### config.mk
export PLATFORM = ihp-sg13g2
export DESIGN_NAME = mosaic_scan_gen
export DESIGN_NICKNAME = d
export VERILOG_FILES = /design/src/rtl/mosaic_pkg.sv /design/src/rtl/mosaic_scan_gen_tile_raster_counter.sv /design/src/rtl/mosaic_scan_gen.sv
export SDC_FILE = /design/constraint.sdc
export NUM_CORES = 1
export LEC_CHECK = 0
export BUFFER_PORTS_ARGS = -buffer_cell sg13g2_buf_2
export CORE_MARGIN = 24
export CORE_UTILIZATION = 45
export DETAILED_ROUTE_END_ITERATION = 7
export HOLD_SLACK_MARGIN = 0.12
export PLACE_DENSITY = 0.77
export SYNTH_ARGS = -nofsm -noshare
export SYNTH_HDL_FRONTEND = slang
export SYNTH_SLANG_ARGS = --single-unit
export TNS_END_PERCENT = 20
### constraint.sdc
create_clock -name clk -period 1.7 [get_ports clk]
set_input_delay 0.17 -clock clk [delete_from_list [all_inputs] [get_ports clk]]
set_output_delay 0.17 -clock clk [all_outputs]
set_load 0.005 [all_outputs]
### src/rtl/mosaic_pkg.sv
// Shared types, default geometry and width helpers for the mosaic scan generator.
package mosaic_pkg;

  localparam int DEF_IMG_W      = 640;
  localparam int DEF_IMG_H      = 480;
  localparam int TILES_X        = 4;
  localparam int TILES_Y        = 4;
  localparam int DEF_TILE_W     = DEF_IMG_W / TILES_X;
  localparam int DEF_TILE_H     = DEF_IMG_H / TILES_Y;
  localparam int DEF_PIPE_DEPTH = 4;

  // Coordinate fields are wide enough for any practical mosaic dimension.
  localparam int COORD_W = 16;

  // Bit width needed to hold 0..n-1, never narrower than one bit so that
  // degenerate geometries (a single tile, depth 1) still give legal vectors.
  function automatic int width_of(input int n);
    return (n > 1) ? $clog2(n) : 1;
  endfunction

  localparam int ADDR_W = width_of(DEF_IMG_W * DEF_IMG_H);

  typedef enum logic [1:0] {
    SCAN,
    DRAIN,
    FINISHED
  } scan_state_t;

  // Generic two-level position: col is the fast index, row the slow one.
  typedef struct packed {
    logic [COORD_W-1:0] col;
    logic [COORD_W-1:0] row;
  } tile_coord_t;

endpackage

### src/rtl/mosaic_scan_gen_tile_raster_counter.sv
// Two-level wrap counter: inner index runs 0..INNER_N-1, and each inner wrap
// steps the outer index 0..OUTER_N-1. wrap flags the advance that rolls both.
module tile_raster_counter
  import mosaic_pkg::*;
#(
  parameter int INNER_N = 2,
  parameter int OUTER_N = 2
) (
  input  logic        clk,
  input  logic        reset,
  input  logic        advance,
  output tile_coord_t pos,
  output logic        wrap
);

  localparam logic [COORD_W-1:0] INNER_LAST = COORD_W'(INNER_N - 1);
  localparam logic [COORD_W-1:0] OUTER_LAST = COORD_W'(OUTER_N - 1);

  logic [COORD_W-1:0] inner_q, inner_d;
  logic [COORD_W-1:0] outer_q, outer_d;
  logic               inner_end, outer_end;

  // Next-position logic: step inner, carry into outer, roll both at the end.
  always_comb begin
    inner_end = (inner_q == INNER_LAST);
    outer_end = (outer_q == OUTER_LAST);
    wrap      = advance && inner_end && outer_end;
    inner_d   = inner_q;
    outer_d   = outer_q;
    if (advance) begin
      if (inner_end) begin
        inner_d = '0;
        outer_d = outer_end ? '0 : outer_q + 1'b1;
      end else begin
        inner_d = inner_q + 1'b1;
      end
    end
  end

  // Position registers, cleared to the first element on reset.
  always_ff @(posedge clk) begin
    if (reset) begin
      inner_q <= '0;
      outer_q <= '0;
    end else begin
      inner_q <= inner_d;
      outer_q <= outer_d;
    end
  end

  assign pos = '{col: inner_q, row: outer_q};

endmodule

### src/rtl/mosaic_scan_gen.sv
// Source-side scan sequencer: walks the mosaic tile by tile emitting one
// coordinate/address beat per handshake, then drains the pipeline and pulses done.
module mosaic_scan_gen
  import mosaic_pkg::*;
#(
  parameter int IMG_W      = DEF_IMG_W,
  parameter int IMG_H      = DEF_IMG_H,
  parameter int TILE_W     = DEF_TILE_W,
  parameter int TILE_H     = DEF_TILE_H,
  parameter int PIPE_DEPTH = DEF_PIPE_DEPTH
) (
  input  logic                                                  clk,
  input  logic                                                  reset,
  input  logic                                                  en,
  input  logic                                                  out_ready,
  output logic                                                  out_valid,
  output logic [width_of(IMG_W)-1:0]                            x,
  output logic [width_of(IMG_H)-1:0]                            y,
  output logic [width_of(IMG_W*IMG_H)-1:0]                      addr,
  output logic [width_of((IMG_W/TILE_W)*(IMG_H/TILE_H))-1:0]    tile_idx,
  output logic                                                  last,
  output logic                                                  done
);

  localparam int NTX = IMG_W / TILE_W;
  localparam int NTY = IMG_H / TILE_H;
  localparam int XW  = width_of(IMG_W);
  localparam int YW  = width_of(IMG_H);
  localparam int AW  = width_of(IMG_W * IMG_H);
  localparam int TW  = width_of(NTX * NTY);
  localparam int DW  = width_of(PIPE_DEPTH);

  localparam logic [COORD_W-1:0] LX_LAST = COORD_W'(TILE_W - 1);
  localparam logic [COORD_W-1:0] LY_LAST = COORD_W'(TILE_H - 1);
  localparam logic [COORD_W-1:0] TX_LAST = COORD_W'(NTX - 1);
  localparam logic [COORD_W-1:0] TY_LAST = COORD_W'(NTY - 1);

  // Constant deltas for stepping x/y/addr without any multiply:
  // end of a tile row jumps back to the tile's left edge one row down,
  // end of a tile (not last in its row) jumps to the top of the next tile.
  localparam logic [XW-1:0] X_ROW_BACK     = XW'(TILE_W - 1);
  localparam logic [YW-1:0] Y_TILE_BACK    = YW'(TILE_H - 1);
  localparam logic [AW-1:0] ADDR_ROW_STEP  = AW'(IMG_W - TILE_W + 1);
  localparam logic [AW-1:0] ADDR_TILE_STEP = AW'(1 - (TILE_H - 1) * IMG_W);
  localparam logic [DW-1:0] DRAIN_LOAD     = DW'(PIPE_DEPTH - 1);

  scan_state_t   state_q, state_d;
  logic [XW-1:0] x_q, x_d;
  logic [YW-1:0] y_q, y_d;
  logic [AW-1:0] addr_q, addr_d;
  logic [TW-1:0] tile_idx_q, tile_idx_d;
  logic [DW-1:0] drain_cnt_q, drain_cnt_d;
  logic          done_q, done_d;

  tile_coord_t   pix_pos, tile_pos;
  logic          pix_wrap, frame_wrap, handshake;

  assign out_valid = (state_q == SCAN) && en;
  assign handshake = out_valid && out_ready;

  tile_raster_counter #(.INNER_N(TILE_W), .OUTER_N(TILE_H)) u_pixel (
    .clk     (clk),
    .reset   (reset),
    .advance (handshake),
    .pos     (pix_pos),
    .wrap    (pix_wrap)
  );

  tile_raster_counter #(.INNER_N(NTX), .OUTER_N(NTY)) u_tile (
    .clk     (clk),
    .reset   (reset),
    .advance (pix_wrap),
    .pos     (tile_pos),
    .wrap    (frame_wrap)
  );

  // Next-state, beat-advance and drain logic for the whole sequencer.
  always_comb begin
    state_d     = state_q;
    x_d         = x_q;
    y_d         = y_q;
    addr_d      = addr_q;
    tile_idx_d  = tile_idx_q;
    drain_cnt_d = drain_cnt_q;
    done_d      = 1'b0;

    if (handshake) begin
      if (frame_wrap) begin
        x_d        = '0;
        y_d        = '0;
        addr_d     = '0;
        tile_idx_d = '0;
      end else if (pix_wrap) begin
        tile_idx_d = tile_idx_q + 1'b1;
        if (tile_pos.col == TX_LAST) begin
          x_d    = '0;
          y_d    = y_q + 1'b1;
          addr_d = addr_q + 1'b1;
        end else begin
          x_d    = x_q + 1'b1;
          y_d    = y_q - Y_TILE_BACK;
          addr_d = addr_q + ADDR_TILE_STEP;
        end
      end else if (pix_pos.col == LX_LAST) begin
        x_d    = x_q - X_ROW_BACK;
        y_d    = y_q + 1'b1;
        addr_d = addr_q + ADDR_ROW_STEP;
      end else begin
        x_d    = x_q + 1'b1;
        addr_d = addr_q + 1'b1;
      end
    end

    case (state_q)
      SCAN: begin
        if (frame_wrap) begin
          state_d     = DRAIN;
          drain_cnt_d = DRAIN_LOAD;
          done_d      = (PIPE_DEPTH == 1);
        end
      end
      DRAIN: begin
        if (drain_cnt_q == '0) begin
          state_d = FINISHED;
        end else begin
          drain_cnt_d = drain_cnt_q - 1'b1;
        end
        done_d = (drain_cnt_q == DW'(1));
      end
      FINISHED: state_d = FINISHED;
      default:  state_d = SCAN;
    endcase
  end

  // State and output registers; reset always restarts at beat 0 of SCAN.
  always_ff @(posedge clk) begin
    if (reset) begin
      state_q     <= SCAN;
      x_q         <= '0;
      y_q         <= '0;
      addr_q      <= '0;
      tile_idx_q  <= '0;
      drain_cnt_q <= '0;
      done_q      <= 1'b0;
    end else begin
      state_q     <= state_d;
      x_q         <= x_d;
      y_q         <= y_d;
      addr_q      <= addr_d;
      tile_idx_q  <= tile_idx_d;
      drain_cnt_q <= drain_cnt_d;
      done_q      <= done_d;
    end
  end

  assign x        = x_q;
  assign y        = y_q;
  assign addr     = addr_q;
  assign tile_idx = tile_idx_q;
  assign done     = done_q;
  assign last     = (state_q == SCAN) &&
                    (pix_pos.col == LX_LAST) && (pix_pos.row == LY_LAST) &&
                    (tile_pos.col == TX_LAST) && (tile_pos.row == TY_LAST);

endmodule

Word-level counts from Yosys, hierarchy flattened
Cells that the tools add are included.
{"block": "classes", "add_sub_neg": 13, "eq_ne": 10, "n_mux": 24, "n_bitwise": 1, "reduce_logical": 22}
{"operator": "$mux 19", "n": 4}
{"operator": "$add 16x1->16 const B", "n": 4}
{"operator": "$mux 16", "n": 4}
{"operator": "$mux 10", "n": 4}
{"operator": "$mux 9", "n": 4}
{"operator": "$eq 16x2->1 const B", "n": 2}
{"operator": "$add 19x1->19 const B", "n": 1}
{"operator": "$add 19x19->19 const B", "n": 1}
{"operator": "$add 19x9->19 const B", "n": 1}
{"operator": "$eq 16x7->1 const B", "n": 1}
{"operator": "$eq 16x8->1 const B", "n": 1}
{"operator": "$add 10x1->10 const B", "n": 1}
{"operator": "$logic_and 1x1->1", "n": 10}
{"operator": "$reduce_and 2->1", "n": 5}
{"operator": "$sub 10x8->10 const B", "n": 1}
{"operator": "$add 9x1->9 const B", "n": 1}
{"operator": "$sub 9x7->9 const B", "n": 1}
{"operator": "$mux 2", "n": 4}
{"operator": "$mux 4", "n": 2}
{"operator": "$ne 2x2->1 const B", "n": 3}
{"operator": "$pmux 2 s3", "n": 1}
{"operator": "$add 4x1->4 const B", "n": 1}
{"operator": "$eq 2x1->1 const B", "n": 2}
{"operator": "$logic_not 2->1", "n": 2}
{"operator": "8 further kinds", "n": 9}
{"block": "totals", "register_bits": 111, "input_bits": 4, "out_inout_bits": 45, "word_cells": 81}

Longest topological paths before layout
Gate-level depths: netlist of the first run.
{"block": "depth", "depth_word": 9, "ltp_mapped": 11, "depth_no_buf": 7}

By module
Synthesis of the first run repeated with hierarchy kept, for this count alone.
{"block": "hier_totals", "hier_cells": 900, "hier_area_um2": 13368.1}
{"module": "mosaic_scan_gen", "n_inst": 1, "cells_per_inst": 510, "area_per_inst_um2": 6854.4, "seq_area_each_um2": 2302.5}
{"module": "tile_raster_counter (u_tile)", "n_inst": 1, "cells_per_inst": 205, "area_per_inst_um2": 3425.6, "seq_area_each_um2": 1567.6}
{"module": "tile_raster_counter (u_pixel)", "n_inst": 1, "cells_per_inst": 185, "area_per_inst_um2": 3088.1, "seq_area_each_um2": 1567.6}

Worst setup path before layout of the first run
No wires, ideal clock.
{"block": "synth_path", "path_kind": "reg2reg", "startpoint": "register u_pixel.inner_q[2]", "endpoint": "register u_tile.inner_q[15]", "setup_time_ns": 0.122, "t_arrival_ns": 1.655, "required_ns": 1.578, "setup_slack_ns": -0.077, "stages_incl_launch_ff": 11, "n_path_buf": 3, "period_less_slack_ns": 1.777, "path_cell_list": "dfrbpq_1 > and4_1 > buf_2 > nand4_1 > buf_2 > nor4_2 > and4_1 > nand4_1 > buf_2 > nor4_1 > mux2_1"}
{"block": "synth_between", "elab_chain_cells": 3}
{"item": "start: declaration", "line": "mosaic_scan_gen_tile_raster_counter.sv:19", "text": "logic [COORD_W-1:0] inner_q, inner_d;"}
{"item": "start signal: assignment", "line": "mosaic_scan_gen_tile_raster_counter.sv:46", "text": "inner_q <= inner_d;"}
{"item": "$eq 16x8->1", "line": "mosaic_scan_gen_tile_raster_counter.sv:25", "text": "inner_end = (inner_q == INNER_LAST);"}
{"item": "$logic_and 1x1->1 (2 in series)", "line": "mosaic_scan_gen_tile_raster_counter.sv:27", "text": "wrap = advance && inner_end && outer_end;"}
{"item": "end signal: assignment", "line": "mosaic_scan_gen_tile_raster_counter.sv:46"}
{"item": "end: declaration", "line": "mosaic_scan_gen_tile_raster_counter.sv:19"}
Every way passes these cells.
A chain may end at the register's enable or synchronous reset.

Worst setup path after layout of the first run
{"block": "layout_path", "startpoint": "register u_tile.inner_q[3]", "endpoint": "register u_tile.outer_q[14]"}
{"block": "layout_between", "elab_chain_cells": 2}
{"item": "$eq 16x2->1", "line": "mosaic_scan_gen_tile_raster_counter.sv:25"}
{"item": "$reduce_and 2->1 (no source line)"}
{"item": "end signal: assignment", "line": "mosaic_scan_gen_tile_raster_counter.sv:47", "text": "outer_q <= outer_d;"}
{"item": "end: declaration", "line": "mosaic_scan_gen_tile_raster_counter.sv:20", "text": "logic [COORD_W-1:0] outer_q, outer_d;"}
Every way passes these cells.

==> results of run 1 <==
==> worst paths after layout <==
| check | from | to | slack (ps) | cells after the start |
|---|---|---|---|---|
| min reg2reg | x[9]$_SDFFE_PP0P_ | x[9]$_SDFFE_PP0P_ | 320 | 2 |
| max reg2reg | u_tile.inner_q[3]$_SDFFE_PP0P_ | u_tile.outer_q[14]$_SDFFE_PP0P_ | -2 | 8 |
| max | u_tile.inner_q[3]$_SDFFE_PP0P_ | u_tile.outer_q[14]$_SDFFE_PP0P_ | -2 | 8 |
| min | reset | tile_idx[0]$_SDFFE_PP0P_ | 210 | 3 |
==> registers in the layout, summed over array words and instances (netlist names) <==
name             cells
u_pixel.outer_q     16
y                    9
u_tile.outer_q      16
state_q              2
u_tile.inner_q      16
u_pixel.inner_q     16
done                 1
drain_cnt_q          2
addr                19
x                   10
tile_idx             4
==> cells in the mapped netlist, drive strengths merged <==
cell type / number / area share, %
nand4: 33 / 2.8
nand2: 61 / 3.5
and3: 13 / 1.3
nand2b: 11 / 0.79
or4: 4 / 0.46
and4: 14 / 1.6
or2: 4 / 0.29
a22oi: 11 / 0.94
nor4: 28 / 2.9
nand3b: 7 / 0.70
a21o: 10 / 1.0
nand3: 43 / 3.1
nor2b: 10 / 0.72
mux2: 13 / 1.9
buf: 85 / 5.0
or3: 10 / 1.0
nor3: 45 / 3.2
a221oi: 12 / 1.4
dfrbpq: 111 / 43
tiehi: 1 / 0.057
inv: 26 / 1.1
o21ai: 56 / 4.0
nor2: 114 / 6.6
and2: 23 / 1.6
a21oi: 38 / 2.7
xnor2: 30 / 3.4
xor2: 42 / 4.8
==> timing repair <==
| action | CTS | global route |
|---|---|---|
| cloned | 0 | 0 |
| setup endpoints to repair | 7 | 61 |
| pin swaps | 4 | 29 |
| hold buffers | 0 | 0 |
| setup buffers | 0 | 23 |
| resized for setup | 6 | 37 |
==> logic make-up after synthesis <==
kind of cell	count (synthesis)
AO/OA/AOI/OAI	127
other	1
multiplexers	13
XOR/XNOR	72
flip-flops	111
buffers and inverters	111
AND/OR/NAND/NOR	420
==> layer usage <==
metal	track usage (%)	vias to the layer above	wire length (um)
Metal1	-	3387	-
Metal4	0.279	2	1270
Metal5	0	-	10
Metal2	18.5	2916	13300
Metal3	10.6	202	10500
==> power by group through the flow <==
stage	Clock, mW	Sequential, mW	Combinational (mW)
detailed placement	0	3.58	0.119
floorplan	0	3.58	0.0809
global route	2.26	3.55	0.143
global placement	0	3.58	0.117
CTS	2.18	3.55	0.119
finish	2.14	3.55	0.125
==> final cells by class <==
cell class                      instances  share of cell area [%]
Multi-Input combinational cell        632                    42.8
Sequential cell                       111                    35.5
Timing Repair Buffer                  187                    10.7
Tie cell                              111                    5.25
Clock buffer                           17                    4.88
Inverter                               26                   0.922
Clock inverter                          1                  0.0355
==> worst min-delay path: cells and delay by family <==
family	cells	cell delay [ps]
buf+inv	2	250
simple gates	1	50
==> out/summary.txt, run 1 <==
max-cap violations: 0
min-delay worst type: primary input to register
Antenna diodes: 0
first-pass GRT wire length: 39.1 mm
slew of the pin with the lowest slew margin: 307 ps
Starting Density: 46.5%
Core Rows: 43
Leak: 816 nW
pwr/cell area: 379 nW/um^2
Worst-path clk slew: 30 ps
fraction of synthesized area in multiplexers: 1.86%
delay-heaviest family, CP: simple AND/OR/NAND/NOR gates
DRC: 0
Compound-Gate Fraction of Synth Area: 10.1%
final cell count without fillers: 1085
largest family of logic cells by synthesized area: simple AND/OR/NAND/NOR gates
fraction of layout cells with a size suffix above 1: 12.4%
Pins Over Slew Limit: 0
CTS Buf Count: 17
max-fanout violation count: 1
Worst Path Arrival: 1880 ps
P_sw: 826 uW
pre-CTS setup slack: -12.2 ps
post-route ant nets: 0
clock power share: 36.8%
setup TNS: -2.18 ps
FF+latch count, synth: 111
minimum clock period: 1700 ps
Final #Nets: 1090
RSZ-0062 raised after global routing: true
cell repeated most along the worst path: nand4_1
GRT overflow: 0
slowest CP cell: nand4_1
Register Area: 5440 sq um
VDD IR max: 0.00735 V
routability cong.: 0.492
area of the core: 27200 sq um
Multi-input gate area: 6570 sq um
Req. time, crit path: 1880 ps
commonest non-fill, non-tap cell in the layout: tiehi
Synth warnings: 1
outcome: finished, violations left
drt initial violations: 442
final setup vio count: 2
CTS tree: built
Critical Path End Type: register
Seq/Total Area, Yosys: 43.0%
post-synthesis average cell area: 14.8 sq um
area post-placement: 14200 sq um
initial antenna violation count: 0
Buf/Inv on CP: 1
H-tree Lvls: 4
Switching Fraction: 14.2%
WS Path Type: register to register
Post-Synthesis Cells: 855
die area: 46500 sq um
fillcell total: 1503
xor and xnor area share after synthesis: 8.25%
clock buffer depth: 2
# Taps: 0
maximum fanout along the worst path: 4
Critical Path, Cell by Cell: nor4_1 -> and4_2 -> nand4_1 -> nor4_2 -> buf_2 -> nand4_1 -> xor2_1 -> nor2_1
Post-Syn Area: 12700 sq um
Seq pwr share: 61.0%
Final Skew: 9.37 ps
final core utilization: 56.4%
Hold Vio Cnt, Final: 0
Ports: 49
most frequent cells in the layout: tiehi, dfrbpq_1, nor2_1
Power Total: 5.81 mW
combinational share of power: 2.2%
PnR worst setup slack: -2.02 ps
Clock Latency Late Sink: 300 ps
via count: 6507
largest net degree at the start of global routing: 17
Hold Worst Slack: 208 ps
period utilisation layout: 100%
crit start category: register
vias in the first global route: 6293
Simple-Gate Fraction of Synth Area: 30.7%
Total GRT Usage: 7.11%
Die Span X: 216 um
post-route design area: 15400 sq um
Syn-to-layout area delta: 21.3%
first-pass iteration count of the detailed router: 4
die height: 216 um
Power Internal: 4.99 mW
drt total wl: 25.1 mm
Wirelength per Cell: 23.1 um
FMAX: 0.588 GHz
Slowest Stage Delay on Critical Path: 290 ps
Yosys cell types: 31
CTS sink count: 111
failing checks: fanout limit, setup timing
Worst slew margin: 87.7%
routed vias/inst: 6.00
placed insts: 1044
CTS root buffer: buf_8
dpl hpwl: 19.0 mm
Port Buf Inserts: 48
Note: power is estimated with default switching activity, not from simulation.
==> run 2, diff against run 1 <==
==> constraint.sdc (replaced) <==
create_clock -name clk -period 1.7 [get_ports clk]
set_input_delay 0.255 -clock clk [delete_from_list [all_inputs] [get_ports clk]]
set_output_delay 0.255 -clock clk [all_outputs]
set_load 0.005 [all_outputs]
==> run 2 against run 1 <==
Effect of this change: the run still ends with fanout limit, setup timing unresolved; combinational power barely moved; clock skew fell by 1.6 ps; count of clock-buffer cells in the layout did not move; first-iteration DRC count rose by 0.23%; final cell count rose by 0.37%; clock power barely moved; global-route usage rose by 0.30 points; cell area rose by 0.30%; sequential power barely moved; critical path type unchanged; critical endpoint is now u_tile.outer_q[13]$_SDFFE_PP0P_; highest routed layer is now Metal4.
==> out/summary.txt, run 2 (synthesis gave the netlist of run 1 again) <==
outcome: finished, violations left (unchanged)
failing checks: fanout limit, setup timing (unchanged)
P_sw: 838 uW (was 826 uW)
Worst slew margin: 88.7% (was 87.7%)
first-pass GRT wire length: 40.4 mm (was 39.1 mm)
max-fanout violation count: 1 (unchanged)
Power Internal: 4.99 mW (about the same)
CTS tree: built (unchanged)
Slowest Stage Delay on Critical Path: 220 ps (was 290 ps)
Critical Path End Type: register (unchanged)
Power Total: 5.83 mW (was 5.81 mW)
min-delay worst type: primary input to register (unchanged)
dpl hpwl: 19.7 mm (was 19.0 mm)
placed insts: 1050 (was 1044)
setup TNS: -163 ps (was -2.18 ps)
clock buffer depth: 2 (unchanged)
FMAX: 0.575 GHz (was 0.588 GHz)
# Taps: 0 (unchanged)
pwr/cell area: 378 nW/um^2 (was 379 nW/um^2)
Clock Latency Late Sink: 300 ps (about the same)
Critical Path, Cell by Cell: nor4_2 -> nand4_1 -> buf_2 -> or4_1 -> buf_8 -> nor4_2 -> buf_1 -> nand3_1 -> xor2_1 -> nor2_1 (was nor4_1 -> and4_2 -> nand4_1 -> nor4_2 -> buf_2 -> nand4_1 -> xor2_1 -> nor2_1)
drt total wl: 25.9 mm (was 25.1 mm)
WS Path Type: register to register (unchanged)
max-cap violations: 0 (unchanged)
Worst Path Arrival: 1920 ps (was 1880 ps)
post-route ant nets: 0 (unchanged)
Starting Density: 46.5% (unchanged)
final setup vio count: 7 (was 2)
clock power share: 36.9% (was 36.8%)
final cell count without fillers: 1089 (was 1085)
Leak: 814 nW (was 816 nW)
via count: 6629 (was 6507)
commonest non-fill, non-tap cell in the layout: tiehi (unchanged)
area post-placement: 14300 sq um (was 14200 sq um)
maximum fanout along the worst path: 4 (unchanged)
Final Skew: 7.79 ps (was 9.37 ps)
drt initial violations: 443 (was 442)
Seq pwr share: 60.9% (was 61.0%)
Port Buf Inserts: 48 (unchanged)
CTS root buffer: buf_8 (unchanged)
initial antenna violation count: 0 (unchanged)
area of the core: 27200 sq um (unchanged)
Switching Fraction: 14.4% (was 14.2%)
fraction of layout cells with a size suffix above 1: 13.3% (was 12.4%)
GRT overflow: 0 (unchanged)
H-tree Lvls: 4 (unchanged)
Pins Over Slew Limit: 0 (unchanged)
most frequent cells in the layout: tiehi, nor2_1, dfrbpq_1 (was tiehi, dfrbpq_1, nor2_1)
VDD IR max: 0.00509 V (was 0.00735 V)
Req. time, crit path: 1880 ps (about the same)
Core Rows: 43 (unchanged)
CTS sink count: 111 (unchanged)
period utilisation layout: 102% (was 100%)
die area: 46500 sq um (unchanged)
Hold Worst Slack: 189 ps (was 208 ps)
Syn-to-layout area delta: 21.6% (was 21.3%)
Hold Vio Cnt, Final: 0 (unchanged)
routed vias/inst: 6.09 (was 6.00)
Buf/Inv on CP: 3 (was 1)
RSZ-0062 raised after global routing: true (unchanged)
CTS Buf Count: 17 (unchanged)
crit start category: register (unchanged)
Die Span X: 216 um (unchanged)
DRC: 0 (unchanged)
Ports: 49 (unchanged)
vias in the first global route: 6358 (was 6293)
die height: 216 um (unchanged)
slew of the pin with the lowest slew margin: 283 ps (was 307 ps)
combinational share of power: 2.2% (about the same)
routability cong.: 0.483 (was 0.492)
number of flip-flops in the largest register: 19 (unchanged)
slowest CP cell: nor4_2 (was nand4_1)
post-route design area: 15400 sq um (about the same)
Antenna diodes: 0 (unchanged)
hold-fix buffers at CTS: 0 (unchanged)
Worst-path clk slew: 30 ps (about the same)
PnR worst setup slack: -39.2 ps (was -2.02 ps)
Final #Nets: 1094 (was 1090)
fillcell total: 1488 (was 1503)
Total GRT Usage: 7.40% (was 7.11%)
Wirelength per Cell: 23.8 um (was 23.1 um)
largest net degree at the start of global routing: 17 (unchanged)
cell repeated most along the worst path: nor4_2 (was nand4_1)
minimum clock period: 1740 ps (was 1700 ps)
first-pass iteration count of the detailed router: 4 (unchanged)
delay-heaviest family, CP: simple AND/OR/NAND/NOR gates (unchanged)
## run 2: changes by cell type in the layout (fill, tap and decap cells not counted), sizes merged
| cell | delta |
|---|---|
| buf | +4 |
## run 2: timing repair
action / CTS / global route
setup buffers: 6 / 16
resized for setup: 10 / 37
endpoints found under the setup margin: 14 / 56
pin swaps: 9 / 22
## run 2: routing by layer
layer / track usage (%) / vias up / wire length [um]
Metal2: 19.1 / 2996 / 13600
Metal5: 0 / - / 0
Metal4: 0 / 0 / 1240
Metal3: 11.3 / 233 / 11000
Metal1: - / 3400 / -
## run 2: layout make-up
type,count,area [sq um],share of cell area (%)
clock inverters,1,5.44,0.0353
flip-flops and latches,111,5450,35.4
clock buffers,17,749,4.87
inverters,26,142,0.919
multi-input cells,632,6600,42.8
tie cells,111,806,5.23
repair buffers,191,1650,10.7
## run 2: through the flow
| step | setup WS (ps) | util, % |
|---|---|---|
| 6_report | -39.2 | 56.6 |
| 5_1_grt | -171 | 56.6 |
| 4_1_cts | -13.1 | 55.6 |
| 3_5_place_dp | -35.0 | 52.4 |
| 3_3_place_gp | -1.53 | 52.4 |
| 2_1_floorplan | -15.6 | - |
## run 2: power by group through the flow
stage	combinational (mW)	sequential (mW)	clock (mW)
CTS	0.119	3.55	2.19
global route	0.144	3.55	2.27
finish	0.127	3.55	2.15
global placement	0.116	3.58	0
floorplan	0.0814	3.58	0
detailed placement	0.118	3.58	0
## run 2: path summary, 6_finish.rpt
kind                                          from                          endpoint  slack [ps]  cells past startpoint
setup / recovery  u_pixel.outer_q[12]$_SDFFE_PP0P_   u_tile.outer_q[13]$_SDFFE_PP0P_         -40                     10
hold / removal                               reset  u_pixel.inner_q[14]$_SDFFE_PP0P_         190                      2
setup reg to reg  u_pixel.outer_q[12]$_SDFFE_PP0P_   u_tile.outer_q[13]$_SDFFE_PP0P_         -40                     10
hold reg to reg                  x[9]$_SDFFE_PP0P_                 x[9]$_SDFFE_PP0P_         320                      2
==> run 3, diff against run 2 <==
--- a/config.mk
+++ b/config.mk
@@ -7,4 +7,5 @@
 export LEC_CHECK = 0
 export BUFFER_PORTS_ARGS = -buffer_cell sg13g2_buf_2
+export CORE_ASPECT_RATIO = 0.8
 export CORE_MARGIN = 24
 export CORE_UTILIZATION = 45
==> constraint.sdc (replaced) <==
create_clock -name clk -period 1.7 [get_ports clk]
set_input_delay 0.255 -clock clk [delete_from_list [all_inputs] [get_ports clk]]
set_output_delay 0.255 -clock clk [all_outputs]
set_load 0.02 [all_outputs]
==> run 3 against run 2 <==
Effect of this change: the flow finishes with violations (fanout limit); sequential power hardly changed; register-to-register slack better by 40 ps; sequential cell count unchanged; clock power hardly changed; global-route usage decreased by 0.25 points; routed wire length fell by 2.8%; critical endpoint is now u_tile.inner_q[14]$_SDFFE_PP0P_; largest power group unchanged; highest routed layer is now Metal5.
==> out/summary.txt, run 3 (synthesis gave the netlist of run 1 again) <==
area of the core: 27600 sq um (was 27200 sq um)
max-fanout violation count: 1 (unchanged)
H-tree Lvls: 4 (unchanged)
DRC: 0 (unchanged)
WS Path Type: register to register (unchanged)
dpl hpwl: 19.4 mm (was 19.7 mm)
max-cap violations: 0 (unchanged)
VDD IR max: 0.0101 V (was 0.00509 V)
minimum clock period: 1700 ps (was 1740 ps)
FF-to-FF path depth: 9 (was 10)
clock power share: 36.9% (about the same)
reg2reg end: u_tile.inner_q[14]$_SDFFE_PP0P_ (was u_tile.outer_q[13]$_SDFFE_PP0P_)
Antenna diodes: 0 (unchanged)
drt total wl: 25.2 mm (was 25.9 mm)
first-pass GRT wire length: 39.8 mm (was 40.4 mm)
Power Internal: 4.99 mW (about the same)
die area: 46600 sq um (was 46500 sq um)
Final Skew: 13.7 ps (was 7.79 ps)
Total GRT Usage: 7.16% (was 7.40%)
Switching Fraction: 14.4% (about the same)
commonest non-fill, non-tap cell in the layout: tiehi (unchanged)
GRT overflow: 0 (unchanged)
CTS Buf Count: 17 (unchanged)
Leak: 842 nW (was 814 nW)
Clock Latency Late Sink: 310 ps (was 300 ps)
Critical Path, Cell by Cell: and4_2 -> nand4_1 -> buf_4 -> nor4_2 -> and4_1 -> nand4_1 -> buf_4 -> nor4_2 -> mux2_1 (was nor4_2 -> nand4_1 -> buf_2 -> or4_1 -> buf_8 -> nor4_2 -> buf_1 -> nand3_1 -> xor2_1 -> nor2_1)
Seq pwr share: 60.8% (was 60.9%)
routability cong.: 0.518 (was 0.483)
Worst R2R Setup Slack: 2 ps (was -40 ps)
outcome: finished, violations left (unchanged)
fillcell total: 1475 (was 1488)
Worst Path Arrival: 1880 ps (was 1920 ps)
Port Buf Inserts: 48 (unchanged)
via count: 6530 (was 6629)
hold wc startpoint: drain_cnt_q[0]$_SDFFE_PP0P_ (was reset)
Hold Path Stages: 1 (was 2)
Register Area: 5440 sq um (was 5450 sq um)
Syn-to-layout area delta: 22.2% (was 21.6%)
Worst slew margin: 86.9% (was 88.7%)
combinational share of power: 2.3% (was 2.2%)
final setup vio count: 0 (was 7)
Hold Vio Cnt, Final: 0 (unchanged)
Critical Path End Type: register (unchanged)
pwr/cell area: 377 nW/um^2 (was 378 nW/um^2)
Power Total: 5.84 mW (was 5.83 mW)
Worst-path clk slew: 30 ps (about the same)
CTS tree: built (unchanged)
# Taps: 0 (unchanged)
crit start category: register (unchanged)
CTS sink count: 111 (unchanged)
Buf/Inv on CP: 2 (was 3)
final cell count without fillers: 1101 (was 1089)
Multi-input gate area: 6590 sq um (was 6600 sq um)
largest net degree at the start of global routing: 17 (unchanged)
min-delay worst type: register to register (was primary input to register)
FF-to-FF Start: u_pixel.inner_q[0]$_SDFFE_PP0P_ (was u_pixel.outer_q[12]$_SDFFE_PP0P_)
die height: 198 um (was 216 um)
FMAX: 0.589 GHz (was 0.575 GHz)
period utilisation layout: 99.9% (was 102%)
placed insts: 1072 (was 1050)
post-route ant nets: 0 (unchanged)
vias in the first global route: 6546 (was 6358)
slew of the pin with the lowest slew margin: 329 ps (was 283 ps)
Hold Path End: done$_SDFF_PP0_ (was u_pixel.inner_q[14]$_SDFFE_PP0P_)
Hold Worst Slack: 328 ps (was 189 ps)
Slowest Stage Delay on Critical Path: 210 ps (was 220 ps)
GRT Metal2 Usage: 17.4% (was 19.1%)
maximum fanout along the worst path: 5 (was 4)
drt initial violations: 318 (was 443)
Starting Density: 45.9% (was 46.5%)
GRT busiest layer: Metal2 (unchanged)
Pins Over Slew Limit: 0 (unchanged)
grt Metal3 use: 11.8% (was 11.3%)
slowest CP cell: and4_2 (was nor4_2)
RSZ-0062 raised after global routing: true (unchanged)
Metal4 Resource Use GR: 0.0188% (was 0%)
Ports: 49 (unchanged)
Final #Nets: 1106 (was 1094)
Die Span X: 236 um (was 216 um)
clock buffer depth: 2 (unchanged)
routed vias/inst: 5.93 (was 6.09)
failing checks: fanout limit (was fanout limit, setup timing)
most frequent cells in the layout: tiehi, dfrbpq_1, buf_1 (was tiehi, nor2_1, dfrbpq_1)
number of flip-flops in the largest register: 19 (unchanged)
setup TNS: 0 ps (was -163 ps)
CTS root buffer: buf_8 (unchanged)
Req. time, crit path: 1880 ps (about the same)
initial antenna violation count: 0 (unchanged)
P_sw: 843 uW (was 838 uW)
delay-heaviest family, CP: simple AND/OR/NAND/NOR gates (unchanged)
fraction of layout cells with a size suffix above 1: 13.9% (was 13.3%)
Core Rows: 39 (was 43)
Wirelength per Cell: 22.9 um (was 23.8 um)
first-pass iteration count of the detailed router: 5 (was 4)
[run 3: worst max-delay path by stage]
| stage | depth (start not counted) | startpoint | endpoint | slack, ps |
|---|---|---|---|---|
| floorplan | 10 | out_ready | u_tile.inner_q[14]$_SDFFE_PP0P_ | -20 |
| detailed placement | 10 | en | y[6]$_SDFFE_PP0P_ | -50 |
| finish | 9 | u_pixel.inner_q[0]$_SDFFE_PP0P_ | u_tile.inner_q[14]$_SDFFE_PP0P_ | 2 |
| CTS | 9 | u_pixel.inner_q[0]$_SDFFE_PP0P_ | u_tile.outer_q[15]$_SDFFE_PP0P_ | -8 |
| global placement | 10 | en | y[6]$_SDFFE_PP0P_ | -20 |
| global route | 11 | u_pixel.inner_q[15]$_SDFFE_PP0P_ | u_tile.inner_q[10]$_SDFFE_PP0P_ | -100 |
[run 3: layout make-up]
cell class                 count  area share, %
clock buffer                  17           4.84
timing repair buffer         203           11.2
inverter                      26          0.915
clock inverter                 1         0.0352
sequential                   111           35.2
multi-input combinational    632           42.6
tie                          111           5.21
[run 3: per-stage QoR]
| step | utilization [%] | worst slack [ps] | instance area, sq um |
|---|---|---|---|
| final | 56.1 | 1.90 | 15500 |
| after global routing | 56.1 | -103 | 15500 |
| after CTS | 55.3 | -8.23 | 15300 |
| after detailed placement | 52.3 | -51.4 | 14400 |
| after global placement | 52.3 | -22.2 | 14400 |
| after floorplan | - | -15.6 | 13500 |
[run 3: what timing repair did]
item,in CTS,in global routing
hold buffers,1,0
hold endpoints to repair,1,0
resized for setup,11,38
endpoints found under the setup margin,15,65
setup buffers,2,9
pin swaps,8,14
[run 3: power by group through the flow]
stage / clock network, mW / registers, mW / logic (mW)
after floorplan: 0 / 3.58 / 0.0821
after global placement: 0 / 3.58 / 0.123
after detailed placement: 0 / 3.58 / 0.124
after CTS: 2.19 / 3.55 / 0.127
after global routing: 2.28 / 3.54 / 0.153
final: 2.15 / 3.55 / 0.135
[run 3: metal layers]
layer	part of all wire, %	wire length [um]
Metal5	0.020	5
Metal4	4.4	1100
Metal3	44	11200
Metal2	51	12900
